The PDK used here is ASAP7 with modified .lib files: the timing, capacitance and power values were changed, while the .lef, .gds and wire RC files are unchanged. All results below are for the modified .lib, and differ from what the original PDK gives.

==> src/rtl/cpu_types_pkg.sv <==
// Shared CPU types: word_t, RAM handshake states and arbiter FSM states.
// Used by mem_arbiter (MEM_ARB_STARVE_GUARD_EN selects the starvation guard).
package cpu_types_pkg;

  localparam int WORD_W = 32;

  typedef logic [WORD_W-1:0] word_t;

  typedef enum logic [1:0] {
    FREE,
    BUSY,
    ACCESS,
    ERROR
  } ramstate_t;

  typedef enum logic [1:0] {
    IDLE,
    IGNT,
    DGNT
  } arb_state_t;

  // force_i lets a starved icache jump ahead of pending data once
  function automatic arb_state_t arb_pick(
    input logic dreq,
    input logic ireq,
    input logic force_i
  );
    logic pick_i;
    logic pick_d;
    arb_state_t s;
    pick_i = ireq & (force_i | ~dreq);
    pick_d = dreq & ~pick_i;
    s = IDLE;
    unique case (1'b1)
      pick_d:  s = DGNT;
      pick_i:  s = IGNT;
      default: s = IDLE;
    endcase
    return s;
  endfunction

endpackage

==> src/rtl/mem_arb_starve_ctr.sv <==
// Icache starvation counter for mem_arbiter.
// Only built when MEM_ARB_STARVE_GUARD_EN is defined.
`ifdef MEM_ARB_STARVE_GUARD_EN
module mem_arb_starve_ctr #(
  parameter int LIMIT = 4
) (
  input  logic CLK,
  input  logic RST,
  input  logic ireq,
  input  logic d_done,
  input  logic i_done,
  output logic force_i
);

  localparam int CW = $clog2(LIMIT + 1);

  logic [CW-1:0] cnt;

  always_ff @(posedge CLK or posedge RST) begin
    if (RST) begin
      cnt <= '0;
    end else if (!ireq || i_done) begin
      cnt <= '0;
    end else if (d_done && cnt != CW'(LIMIT)) begin
      cnt <= cnt + 1'b1;
    end
  end

  // look ahead one completion so the forced grant follows the
  // LIMIT-th data grant without an extra data access
  always_comb begin
    force_i = 1'b0;
    if (ireq && !i_done) begin
      force_i = (cnt == CW'(LIMIT)) ||
                (d_done && cnt == CW'(LIMIT - 1));
    end
  end

endmodule
`endif

==> src/rtl/mem_arbiter.sv <==
// icache/dcache arbiter onto a single-ported RAM, data has priority.
// Define MEM_ARB_STARVE_GUARD_EN to bound icache starvation.
module mem_arbiter
  import cpu_types_pkg::*;
#(
  parameter int ADDR_W       = 32,
  parameter int DATA_W       = 32,
  parameter int STARVE_LIMIT = 4
) (
  input  logic              CLK,
  input  logic              RST,
  input  logic              iREN,
  input  logic [ADDR_W-1:0] iaddr,
  output logic              iwait,
  output logic [DATA_W-1:0] iload,
  input  logic              dREN,
  input  logic              dWEN,
  input  logic [ADDR_W-1:0] daddr,
  input  logic [DATA_W-1:0] dstore,
  output logic              dwait,
  output logic [DATA_W-1:0] dload,
  output logic              ramREN,
  output logic              ramWEN,
  output logic [ADDR_W-1:0] ramaddr,
  output logic [DATA_W-1:0] ramstore,
  input  logic [DATA_W-1:0] ramload,
  input  ramstate_t         ramstate,
  output logic              mem_err
);

  arb_state_t state;
  arb_state_t nxt;
  logic dreq;
  logic i_done;
  logic d_done;
  logic force_i;

  assign dreq   = dREN | dWEN;
  assign i_done = (state == IGNT) && (ramstate == ACCESS) && iREN;
  assign d_done = (state == DGNT) && (ramstate == ACCESS) && dreq;

`ifdef MEM_ARB_STARVE_GUARD_EN
  mem_arb_starve_ctr #(
    .LIMIT(STARVE_LIMIT)
  ) u_starve (
    .CLK    (CLK),
    .RST    (RST),
    .ireq   (iREN),
    .d_done (d_done),
    .i_done (i_done),
    .force_i(force_i)
  );
`else
  assign force_i = (STARVE_LIMIT < 0);
`endif

  always_comb begin
    nxt = state;
    unique case (state)
      IDLE: nxt = arb_pick(dreq, iREN, force_i);
      IGNT: begin
        if (i_done || !iREN) nxt = arb_pick(dreq, iREN, force_i);
      end
      DGNT: begin
        if (d_done || !dreq) nxt = arb_pick(dreq, iREN, force_i);
      end
      default: nxt = IDLE;
    endcase
  end

  always_ff @(posedge CLK or posedge RST) begin
    if (RST) begin
      state   <= IDLE;
      mem_err <= 1'b0;
    end else begin
      state <= nxt;
      if (state != IDLE && ramstate == ERROR) mem_err <= 1'b1;
    end
  end

  // address and store data are live; caches hold them until wait drops
  always_comb begin
    ramREN   = 1'b0;
    ramWEN   = 1'b0;
    ramaddr  = '0;
    ramstore = '0;
    iwait    = 1'b1;
    dwait    = 1'b1;
    iload    = '0;
    dload    = '0;
    unique case (state)
      IGNT: begin
        ramREN  = 1'b1;
        ramaddr = iaddr;
        if (i_done) begin
          iwait = 1'b0;
          iload = ramload;
        end
      end
      DGNT: begin
        ramaddr = daddr;
        if (dWEN) begin
          ramWEN   = 1'b1;
          ramstore = dstore;
        end else begin
          ramREN = 1'b1;
        end
        if (d_done) begin
          dwait = 1'b0;
          dload = ramload;
        end
      end
      default: ;
    endcase
  end

endmodule
==> config.mk <==
export PLATFORM = asap7
export DESIGN_NAME = mem_arbiter
export DESIGN_NICKNAME = d
export VERILOG_FILES = /design/src/rtl/cpu_types_pkg.sv /design/src/rtl/mem_arb_starve_ctr.sv /design/src/rtl/mem_arbiter.sv
export SDC_FILE = /design/constraint.sdc
export NUM_CORES = 1
export LEC_CHECK = 0
export BUFFER_PORTS_ARGS = -buffer_cell BUFx2_ASAP7_75t_R
export CORE_AREA = 0.8 0.8 8.8 9
export CORNER = WC
export DETAILED_ROUTE_END_ITERATION = 8
export DIE_AREA = 0 0 9.6 9.8
export PLACE_DENSITY = 0.86
export RECOVER_POWER = 50
export SLEW_MARGIN = 20
export SYNTH_ARGS = -nofsm -noshare
export SYNTH_HDL_FRONTEND = slang
export SYNTH_SLANG_ARGS = --single-unit
export WC_NLDM_LIB_FILES = /design/modified/asap7sc7p5t_AO_RVT_SS_nldm_211120.lib /design/modified/asap7sc7p5t_INVBUF_RVT_SS_nldm_220122.lib /design/modified/asap7sc7p5t_OA_RVT_SS_nldm_211120.lib /design/modified/asap7sc7p5t_SIMPLE_RVT_SS_nldm_211120.lib /design/modified/asap7sc7p5t_SEQ_RVT_SS_nldm_220123.lib
==> constraint.sdc <==
# times in ps, capacitances in fF
create_clock -name CLK -period 305 [get_ports CLK]
set_input_delay 45.75 -clock CLK [delete_from_list [all_inputs] [get_ports CLK]]
set_output_delay 45.75 -clock CLK [all_outputs]
set_load 0.5 [all_outputs]
==> asap7_excerpts/config.mk <==
# Some lines of asap7/config.mk
# The design's config.mk overrides what is set with ?=.
export DONT_USE_CELLS          = *x1p*_ASAP7* *xp*_ASAP7*
export DONT_USE_CELLS          += SDF* ICG*
export IO_PLACER_H             ?= M4
export IO_PLACER_V             ?= M5
export PLACE_DENSITY ?= 0.60
export MIN_ROUTING_LAYER       ?= M2
export MIN_CLK_ROUTING_LAYER   ?= M4
export MAX_ROUTING_LAYER       ?= M7
==> asap7_excerpts/tech.lef <==
# Some lines of asap7/lef/asap7_tech_1x_201209.lef
LAYER M2
  TYPE ROUTING ;
  DIRECTION HORIZONTAL ;
  WIDTH 0.018 ;
  PITCH 0.045 0.036 ;
END M2
LAYER M3
  TYPE ROUTING ;
  DIRECTION VERTICAL ;
  PITCH 0.036 ;
  WIDTH 0.018 ;
END M3
LAYER M4
  TYPE ROUTING ;
  DIRECTION HORIZONTAL ;
  PITCH 0.048 ;
  WIDTH 0.024 ;
END M4
LAYER M5
  TYPE ROUTING ;
  DIRECTION VERTICAL ;
  PITCH 0.048 ;
  WIDTH 0.024 ;
END M5
LAYER M6
  TYPE ROUTING ;
  DIRECTION HORIZONTAL ;
  PITCH 0.064 ;
  WIDTH 0.032 ;
END M6
LAYER M7
  TYPE ROUTING ;
  DIRECTION VERTICAL ;
  PITCH 0.064 ;
  WIDTH 0.032 ;
  TYPE ROUTING ;
  DIRECTION VERTICAL ;
END M7
# Some lines of asap7/lef/asap7sc7p5t_28_R_1x_220121a.lef
SITE asap7sc7p5t
  CLASS CORE ;
  SIZE 0.054 BY 0.270 ;
END asap7sc7p5t
==> asap7_excerpts/setRC.tcl <==
# Some lines of asap7/setRC.tcl
# Resistance in kohm and capacitance in fF, per um of wire. Final timing uses extracted values instead.
set_layer_rc -layer M2 -resistance 4.62311E-02 -capacitance 1.84542E-01
set_layer_rc -layer M3 -resistance 3.63251E-02 -capacitance 1.53955E-01
set_layer_rc -layer M4 -resistance 2.03083E-02 -capacitance 1.89434E-01
set_layer_rc -layer M5 -resistance 1.93005E-02 -capacitance 1.71593E-01
set_layer_rc -layer M6 -resistance 1.18619E-02 -capacitance 1.76146E-01
set_layer_rc -layer M7 -resistance 1.25311E-02 -capacitance 1.47030E-01
set_wire_rc -signal -resistance 3.23151E-02 -capacitance 1.73323E-01
set_wire_rc -clock -resistance 5.13971E-02 -capacitance 1.44549E-01
==> asap7_excerpts/modified/cells.lib <==
/* Modified .lib (not the original ASAP7 values) */
/* An excerpt, not the whole library; the values are the modified ones that the flow read. It holds,
   for a selection of cell families, the type with the most instances after synthesis. It also
   covers part of the worst setup path after synthesis. Some of that path's arcs have their delay
   table, with only the index points near the path's slews and loads. The other tables are samples,
   cut to their first index points. All files have the units and conditions of the first. Other
   cells, attributes and tables are omitted. */
/* /design/modified/asap7sc7p5t_AO_RVT_SS_nldm_211120.lib (modified) */
library (asap7sc7p5t_AO_RVT_SS_nldm_211120) {
  delay_model : table_lookup;
  capacitive_load_unit (1,ff);
  leakage_power_unit : "1pW";
  time_unit : "1ps";
  voltage_unit : "1V";
  nom_voltage : 0.63;
  lu_table_template (delay_template_7x7_x1) {
    variable_1 : input_net_transition;
    variable_2 : total_output_net_capacitance;
  }
  power_lut_template (power_template_7x7_x1) {
    variable_1 : input_transition_time;
    variable_2 : total_output_net_capacitance;
  }
  cell (AO22x1_ASAP7_75t_R) {
    area : 0.13122;
    leakage_power () {
      value : 2340.69;
    }
    pin (Y) {
      direction : output;
      function : "(A1 * A2) + (B1 * B2)";
      timing () {
        related_pin : "A1";
        timing_sense : positive_unate;
        timing_type : combinational;
        cell_rise (delay_template_7x7_x1) {
          index_1 ("5, 10, 20");
          index_2 ("0.72, 1.44, 2.88");
          values ( \
            "19.933, 23.6456, 30.1893", \
            "20.8201, 24.5324, 31.0742", \
            "22.5118, 26.2201, 32.766" \
          );
        }
      }
      internal_power () {
        related_pin : "B2";
        when : "(!A1 * !A2 * B1)";
        rise_power (power_template_7x7_x1) {
          index_1 ("5, 10");
          index_2 ("0.72, 1.44, 2.88");
          values ( \
            "0.0722793, 0.0749755, 0.0773094", \
            "0.0709141, 0.0734452, 0.075817" \
          );
        }
      }
    }
    pin (A1) {
      direction : input;
      capacitance : 0.403001;
      rise_capacitance : 0.403001;
      fall_capacitance : 0.40138;
    }
    pin (A2) {
      direction : input;
      capacitance : 0.441588;
      rise_capacitance : 0.438833;
      fall_capacitance : 0.441588;
    }
    pin (B1) {
      direction : input;
      capacitance : 0.42898;
      rise_capacitance : 0.42898;
      fall_capacitance : 0.42343;
    }
    pin (B2) {
      direction : input;
      capacitance : 0.458642;
      rise_capacitance : 0.458642;
      fall_capacitance : 0.45843;
    }
  }
}
/* /design/modified/asap7sc7p5t_INVBUF_RVT_SS_nldm_220122.lib (modified) */
library (asap7sc7p5t_INVBUF_RVT_SS_nldm_211120) {
  lu_table_template (delay_template_7x7_x1) {
    variable_1 : input_net_transition;
    variable_2 : total_output_net_capacitance;
  }
  cell (BUFx12f_ASAP7_75t_R) {
    area : 0.26244;
    pin (Y) {
      direction : output;
      function : "A";
      timing () {
        related_pin : "A";
        timing_sense : positive_unate;
        timing_type : combinational;
        cell_rise (delay_template_7x7_x1) {
          index_1 ("20, 40, 80");
          index_2 ("11.52, 23.04");
          values ( \
            "23.3861, 28.7455", \
            "28.4125, 33.7382", \
            "35.5585, 41.0398" \
          );
        }
      }
    }
    pin (A) {
      direction : input;
      capacitance : 2.37161;
      rise_capacitance : 2.37161;
      fall_capacitance : 2.37055;
    }
  }
  cell (BUFx2_ASAP7_75t_R) {
    area : 0.0729;
    leakage_power () {
      value : 3639.79;
    }
    pin (Y) {
      direction : output;
      function : "A";
    }
    pin (A) {
      direction : input;
      capacitance : 0.552085;
      rise_capacitance : 0.552085;
      fall_capacitance : 0.551949;
    }
  }
  cell (INVx1_ASAP7_75t_R) {
    area : 0.04374;
    leakage_power () {
      value : 1492.1;
    }
    pin (Y) {
      direction : output;
      function : "!A";
    }
    pin (A) {
      direction : input;
      capacitance : 0.671369;
      rise_capacitance : 0.671369;
      fall_capacitance : 0.67061;
    }
  }
  cell (INVx2_ASAP7_75t_R) {
    area : 0.05832;
    pin (Y) {
      direction : output;
      function : "!A";
      timing () {
        related_pin : "A";
        timing_sense : negative_unate;
        timing_type : combinational;
        cell_rise (delay_template_7x7_x1) {
          index_1 ("40, 80, 160");
          index_2 ("2.88, 5.76, 11.52");
          values ( \
            "16.407, 22.7836, 34.3359", \
            "21.956, 30.935, 44.0597", \
            "29.055, 41.5514, 60.0438" \
          );
        }
      }
    }
    pin (A) {
      direction : input;
      capacitance : 1.28686;
      rise_capacitance : 1.28686;
      fall_capacitance : 1.28487;
    }
  }
}
/* /design/modified/asap7sc7p5t_OA_RVT_SS_nldm_211120.lib (modified) */
library (asap7sc7p5t_OA_RVT_SS_nldm_211120) {
  lu_table_template (delay_template_7x7_x1) {
    variable_1 : input_net_transition;
    variable_2 : total_output_net_capacitance;
  }
  cell (OA21x2_ASAP7_75t_R) {
    area : 0.10206;
    leakage_power () {
      value : 3893.26;
    }
    pin (Y) {
      direction : output;
      function : "(A1 * B) + (A2 * B)";
      timing () {
        related_pin : "A1";
        timing_sense : positive_unate;
        timing_type : combinational;
        cell_rise (delay_template_7x7_x1) {
          index_1 ("5, 10");
          index_2 ("1.44, 2.88");
          values ( \
            "14.7967, 17.6398", \
            "15.5469, 18.3939" \
          );
        }
      }
    }
    pin (A1) {
      direction : input;
      capacitance : 0.461705;
      rise_capacitance : 0.457498;
      fall_capacitance : 0.461705;
    }
    pin (A2) {
      direction : input;
      capacitance : 0.488632;
      rise_capacitance : 0.488632;
      fall_capacitance : 0.48793;
    }
    pin (B) {
      direction : input;
      capacitance : 0.478447;
      rise_capacitance : 0.478447;
      fall_capacitance : 0.472992;
    }
  }
}
/* /design/modified/asap7sc7p5t_SIMPLE_RVT_SS_nldm_211120.lib (modified) */
library (asap7sc7p5t_SIMPLE_RVT_SS_nldm_211120) {
  lu_table_template (delay_template_7x7_x1) {
    variable_1 : input_net_transition;
    variable_2 : total_output_net_capacitance;
  }
  power_lut_template (power_template_7x7_x1) {
    variable_1 : input_transition_time;
    variable_2 : total_output_net_capacitance;
  }
  cell (AND2x2_ASAP7_75t_R) {
    area : 0.08748;
    leakage_power () {
      value : 3771.63;
    }
    pin (Y) {
      direction : output;
      function : "(A * B)";
      internal_power () {
        related_pin : "B";
        rise_power (power_template_7x7_x1) {
          index_1 ("5, 10");
          index_2 ("1.44, 2.88, 5.76");
          values ( \
            "0.140236, 0.146347, 0.151774", \
            "0.138521, 0.144227, 0.149802" \
          );
        }
      }
    }
    pin (A) {
      direction : input;
      capacitance : 0.608595;
      rise_capacitance : 0.608595;
      fall_capacitance : 0.594529;
    }
    pin (B) {
      direction : input;
      capacitance : 0.666928;
      rise_capacitance : 0.666248;
      fall_capacitance : 0.666928;
    }
  }
  cell (AND2x4_ASAP7_75t_R) {
    area : 0.1458;
    pin (Y) {
      direction : output;
      function : "(A * B)";
      timing () {
        related_pin : "B";
        timing_sense : positive_unate;
        timing_type : combinational;
        cell_rise (delay_template_7x7_x1) {
          index_1 ("10, 20");
          index_2 ("2.88, 5.76");
          values ( \
            "16.7389, 20.0558", \
            "18.7075, 22.0137" \
          );
        }
      }
    }
    pin (A) {
      direction : input;
      capacitance : 1.29583;
      rise_capacitance : 1.29583;
      fall_capacitance : 1.26924;
    }
    pin (B) {
      direction : input;
      capacitance : 1.24423;
      rise_capacitance : 1.24349;
      fall_capacitance : 1.24423;
    }
  }
  cell (AND5x2_ASAP7_75t_R) {
    area : 0.2916;
    pin (Y) {
      direction : output;
      function : "(A * B * C * D * E)";
      timing () {
        related_pin : "B";
        timing_sense : positive_unate;
        timing_type : combinational;
        cell_rise (delay_template_7x7_x1) {
          index_1 ("20, 40");
          index_2 ("5.76, 11.52, 23.04");
          values ( \
            "41.7613, 53.9682, 76.3808", \
            "44.5661, 56.7704, 79.1886" \
          );
        }
      }
    }
    pin (A) {
      direction : input;
      capacitance : 1.26591;
      rise_capacitance : 1.26239;
      fall_capacitance : 1.26591;
    }
    pin (B) {
      direction : input;
      capacitance : 1.20374;
      rise_capacitance : 1.20374;
      fall_capacitance : 1.16175;
    }
    pin (C) {
      direction : input;
      capacitance : 1.24075;
      rise_capacitance : 1.24075;
      fall_capacitance : 1.19789;
    }
    pin (D) {
      direction : input;
      capacitance : 1.1995;
      rise_capacitance : 1.1995;
      fall_capacitance : 1.1467;
    }
    pin (E) {
      direction : input;
      capacitance : 1.18058;
      rise_capacitance : 1.18058;
      fall_capacitance : 1.12907;
    }
  }
  cell (NOR2x1_ASAP7_75t_R) {
    area : 0.08748;
    leakage_power () {
      value : 2678.01;
    }
    pin (Y) {
      direction : output;
      function : "(!A * !B)";
      timing () {
        related_pin : "A";
        timing_sense : negative_unate;
        timing_type : combinational;
        cell_rise (delay_template_7x7_x1) {
          index_1 ("5, 10");
          index_2 ("0.72, 1.44");
          values ( \
            "9.90074, 13.2023", \
            "11.0595, 14.3856" \
          );
        }
      }
    }
    pin (A) {
      direction : input;
      capacitance : 1.00602;
      rise_capacitance : 0.977008;
      fall_capacitance : 1.00602;
    }
    pin (B) {
      direction : input;
      capacitance : 1.02255;
      rise_capacitance : 1.02255;
      fall_capacitance : 1.02071;
    }
  }
  cell (OR2x2_ASAP7_75t_R) {
    area : 0.08748;
    leakage_power () {
      value : 3993.45;
    }
    pin (Y) {
      direction : output;
      function : "(A) + (B)";
      timing () {
        related_pin : "A";
        timing_sense : positive_unate;
        timing_type : combinational;
        cell_rise (delay_template_7x7_x1) {
          index_1 ("5, 10, 20");
          index_2 ("1.44, 2.88, 5.76");
          values ( \
            "14.0475, 16.9049, 22.0765", \
            "15.0615, 17.9162, 23.1041", \
            "16.9829, 19.8303, 25.0057" \
          );
        }
      }
    }
    pin (A) {
      direction : input;
      capacitance : 0.421;
      rise_capacitance : 0.413532;
      fall_capacitance : 0.421;
    }
    pin (B) {
      direction : input;
      capacitance : 0.433271;
      rise_capacitance : 0.433271;
      fall_capacitance : 0.432375;
    }
  }
  cell (TIEHIx1_ASAP7_75t_R) {
    area : 0.04374;
    leakage_power () {
      value : 2.62945;
    }
    pin (H) {
      direction : output;
      function : "1";
    }
  }
}
/* /design/modified/asap7sc7p5t_SEQ_RVT_SS_nldm_220123.lib (modified) */
library (asap7sc7p5t_SEQ_RVT_SS_nldm_220123) {
  lu_table_template (delay_template_7x7) {
    variable_1 : input_net_transition;
    variable_2 : total_output_net_capacitance;
  }
  power_lut_template (passive_power_template_7x1) {
    variable_1 : input_transition_time;
  }
  cell (DFFASRHQNx1_ASAP7_75t_R) {
    area : 0.37908;
    leakage_power () {
      value : 10291.3;
    }
    pin (QN) {
      direction : output;
      function : "IQN";
      timing () {
        related_pin : "CLK";
        timing_sense : non_unate;
        timing_type : rising_edge;
        cell_fall (delay_template_7x7) {
          index_1 ("5, 10");
          index_2 ("2.88, 5.76");
          values ( \
            "63.3753, 75.9108", \
            "64.5075, 77.0345" \
          );
        }
      }
    }
    pin (CLK) {
      direction : input;
      capacitance : 0.412283;
      rise_capacitance : 0.412283;
      fall_capacitance : 0.411726;
      internal_power () {
        when : "(!D * !RESETN * !SETN * !QN)";
        rise_power (passive_power_template_7x1) {
          index_1 ("5, 10");
          values ( \
            "0.26958, 0.267584" \
          );
        }
      }
    }
    pin (D) {
      direction : input;
      capacitance : 0.50142;
      rise_capacitance : 0.50142;
      fall_capacitance : 0.495608;
    }
    pin (RESETN) {
      direction : input;
      capacitance : 0.668824;
      rise_capacitance : 0.668824;
      fall_capacitance : 0.666013;
    }
    pin (SETN) {
      direction : input;
      capacitance : 0.975089;
      rise_capacitance : 0.975089;
      fall_capacitance : 0.974605;
    }
    ff (IQN,IQNN) {
      clear : "!SETN";
      clocked_on : "CLK";
      next_state : "!D";
      preset : "!RESETN";
    }
  }
}
Results with the modified .lib:
## Cells and area after synthesis, for the excerpt's cell types

Cells by type:

| library cell | count | area (µm²) |
|---|---|---|
| AND2x2 | 69 | 6.036 |
| AO22x1 | 32 | 4.199 |
| AND2x4 | 29 | 4.228 |
| BUFx2 | 7 | 0.510 |
| INVx1 | 7 | 0.306 |
| DFFASRHQNx1 | 3 | 1.137 |
| BUFx12f | 3 | 0.787 |
| OA21x2 | 3 | 0.306 |
| AND5x2 | 2 | 0.583 |
| OR2x2 | 2 | 0.175 |
| INVx2 | 2 | 0.117 |
| NOR2x1 | 1 | 0.087 |
| TIEHIx1 | 1 | 0.044 |
| other types (5) | 11 | 1.123 |
| all cells | 172 | 19.639 |

## Slew, load and delay along the worst setup path after synthesis

Ideal clock, no wire load.

| launch | value |
|---|---|
| path kind | reg-to-output |
| clock arrival at the launching flip-flop | 0.0 ps |

Arc by arc:

| library cell | pins | edges | input transition (ps) | fanout | output load (fF) | arc delay (ps) |
|---|---|---|---|---|---|---|
| DFFASRHQNx1 | CLK -> QN | rise -> fall | 0.0 | 4 | 3.60 | 65.4 |
| INVx2 | A -> Y | fall -> rise | 40.8 | 5 | 3.96 | 18.9 |
| AND5x2 | B -> Y | rise -> rise | 23.4 | 6 | 9.11 | 49.3 |
| BUFx12f | A -> Y | rise -> rise | 46.0 | 10 | 12.43 | 29.9 |
| AND2x4 | B -> Y | rise -> rise | 17.7 | 1 | 0.50 | 15.5 |

| at the end point | value |
|---|---|
| arrival time | 179.1 ps |
| required time | 259.2 ps |
| setup slack | 80.2 ps |

Results with the modified .lib:
==> out/metrics.csv <==
stage;metric;value;unit
timing;Slew Viols, Final;0;
timing;period utilisation layout;0.960;
routing;WL final;812;um
floorplan;total core area;64.3;um2
power_and_ir_drop;Worst VDD drop;1210;uV
grt;GRT overflow;0;
place;Placed Cells;489;
clocking;Hold-fix buffers, CTS;0;
floorplan;Die Span X;9.60;um
layout;most frequent cells in the layout;BUFx2 (273), AND2x2 (69), AO22x1 (32);
place;dpl ws;37.0;ps
timing;minimum clock period;293;ps
layout;Util after Layout;0.622;
routing;DR iter-0 viols;45;
layout;Layout Cell Area excl Fill;40.0;um2
layout;final cell count without fillers;494;
min_path;Worst Hold Class;input port to asynchronous set/reset pin;
setup_path;Crit Reg-Reg Endpoint;state[1];
setup_path;Worst Setup End Kind;output pin;
floorplan;Starting Density;0.305;
layout;synthesis-to-finish area growth;104;%
layout;# diodes;0;
run_status;status;complete, no violations;
place;PortBufs;267;
timing;final worst-path setup slack;12.2;ps
setup_path;cell repeated most along the worst path;BUFx2;
routing;vias per std cell;5.43;
layout;fraction of layout cells with a size suffix above 1;0.889;
logic_synthesis;Syn. warnings;1;
timing;Final Hold Vio Count;0;
floorplan;Die Y-Extent;9.80;um
place;DP HPWL;748;um
clocking;clk slew on worst S/H paths;12;ps
setup_path;CP Class;flip-flop to output pin;
setup_path;critical path peak fanout;10;
clocking;Longest Clk Path Bufs;2;
setup_path;required time of the critical path;259;ps
timing;Final setup viols;0;
clocking;CTS buffer count;3;
place;Placed Area;39.6;um2
floorplan;io pins;268;
timing;RSZ-0062 raised after global routing;no;
clocking;clock sinks;3;
routing;drt pass-1 iters;2;
layout;commonest non-fill, non-tap cell in the layout;BUFx2;
layout;nets;570;
setup_path;CP arrival;247;ps
setup_path;FF-to-FF path depth;3;
timing;Setup TNS;0;ps
clocking;CTS tree;built;
logic_synthesis;top cell type's share of synthesized area;0.307;
logic_synthesis;Seq cells post-synth;3;
routing;Post-DRT Antenna Nets;0;
power_and_ir_drop;Static Leak;1280;nW
logic_synthesis;Synth cell types;18;
logic_synthesis;largest area contributor in the netlist;AND2x2;
logic_synthesis;synthesized area;19.6;um2
setup_path;worst r2r src;state[0];
logic_synthesis;top post-synthesis cells by area;AND2x2 (31%), AND2x4 (22%), AO22x1 (21%);
setup_path;R2R Setup Slk;151;ps
setup_path;crit-path cells;INVx2, AND5x2, BUFx2, AND2x2, BUFx2;
timing;Slew headroom;0.629;
timing;worst-margin pin slew;119;ps
timing;fmax;3420;MHz
layout;fill count;358;
clocking;H-tree levels;1;
timing;Hold WS;16.5;ps
grt;GRT Total Usage;0.0999;
setup_path;CP Launch Type;flip-flop;
floorplan;row count;30;
power_and_ir_drop;Pwr Total;0.134;mW
timing;clock skew;2.16;ps
routing;Vias;2683;
clocking;Root Driver;BUFx2;
logic_synthesis;Post-Synthesis Cells;172;
floorplan;Die ar.;94.1;um2
grt;vias in the first global route;2873;
routing;WL/cell;1.64;um
grt;global-route wire length before repair;1230;um
logic_synthesis;Mean Syn Cell Area;0.114;um2
routing;# DRC;0;
place;final RePlAce weighted congestion;0.593;
job;Max-Cap Viols;0;
power_and_ir_drop;PwrDens;3350;nW/um2
logic_synthesis;register area share after synthesis;0.0579;
setup_path;highest-delay cell along the critical path;DFFASRHQNx1;
setup_path;max incr delay on CP;73;ps
clocking;worst-skew pair later-pin latency;39;ps
grt;pin count of the biggest net entering global routing;34;
-- cell usage after synthesis (all sizes together) --
master     count
AND3           1
AOI211         1
NOR2           1
AO22          32
TIEHI          1
INV            9
OR2            2
BUF           16
AO21           1
AND2          98
OA211          2
DFFASRHQN      3
OA21           3
AND5           2
-- registers in the layout (all words and copies together) (netlist names) --
name and cells:
state 2, mem_err 1
-- metal layers --
layer  wire (um)  up-vias  GRT usage
M2           227     1163      0.159
M4           181      124     0.0878
M3           312      305      0.184
M6             0        0          0
M1             -     1091          -
M5            91        0     0.0663
M7             0        -          0
-- cell type report --
| class | count | area [um2] | share of cell area |
|---|---|---|---|
| Clock buffer | 4 | 0.292 | 0.00729 |
| Inverter | 9 | 0.423 | 0.0106 |
| Multi-Input combinational cell | 143 | 16.2 | 0.405 |
| Sequential cell | 3 | 1.14 | 0.0284 |
| Tap cell | 60 | 1.75 | 0.0437 |
| Tie cell | 3 | 0.131 | 0.00328 |
| Timing Repair Buffer | 272 | 20.1 | 0.502 |
-- critical path, delay by kind of cell, from the launching register on --
kind                   cells  cell delay [ps]
DFF                        1               73
buffers and inverters      3               79
and+or+nand+nor            2               55
-- power by group --
group	internal, mW	total, mW	switching [mW]
combinational	0.0690	0.104	0.0334
sequential	0.0101	0.0108	0.000664
clock	0.0147	0.0197	0.00499
total	0.0938	0.134	0.0391
-- cell families (layout without fill, tap and decap cells) --
kind of cell,after synthesis,after routing,synth area share
AO/OA/AOI/OAI,39,39,0.255
flip-flops,3,3,0.0579
buffers and inverters,25,285,0.114
AND/OR/NAND/NOR,104,104,0.571
other,1,3,0.00223
-- how the worst max path moves through the flow --
stage / slack (ps) / end / startpoint / cells after the start
5_1_grt: 0.6 / iload[26] / state[0] / 5
6_report: 12 / iload[26] / state[0] / 5
4_1_cts: 12 / dload[28] / state[1] / 5
2_1_floorplan: 80 / dload[10] / state[1] / 4
3_3_place_gp: 41 / dload[0] / ramstate[0] / 6
3_5_place_dp: 37 / dload[0] / state[1] / 5
-- timing repair --
item | in CTS | in global routing
gates resized for setup | 1 | 0
setup endpoints to repair | 28 | 0
setup buffers | 1 | 0
No activity file was read; power rests on OpenSTA's default activity.
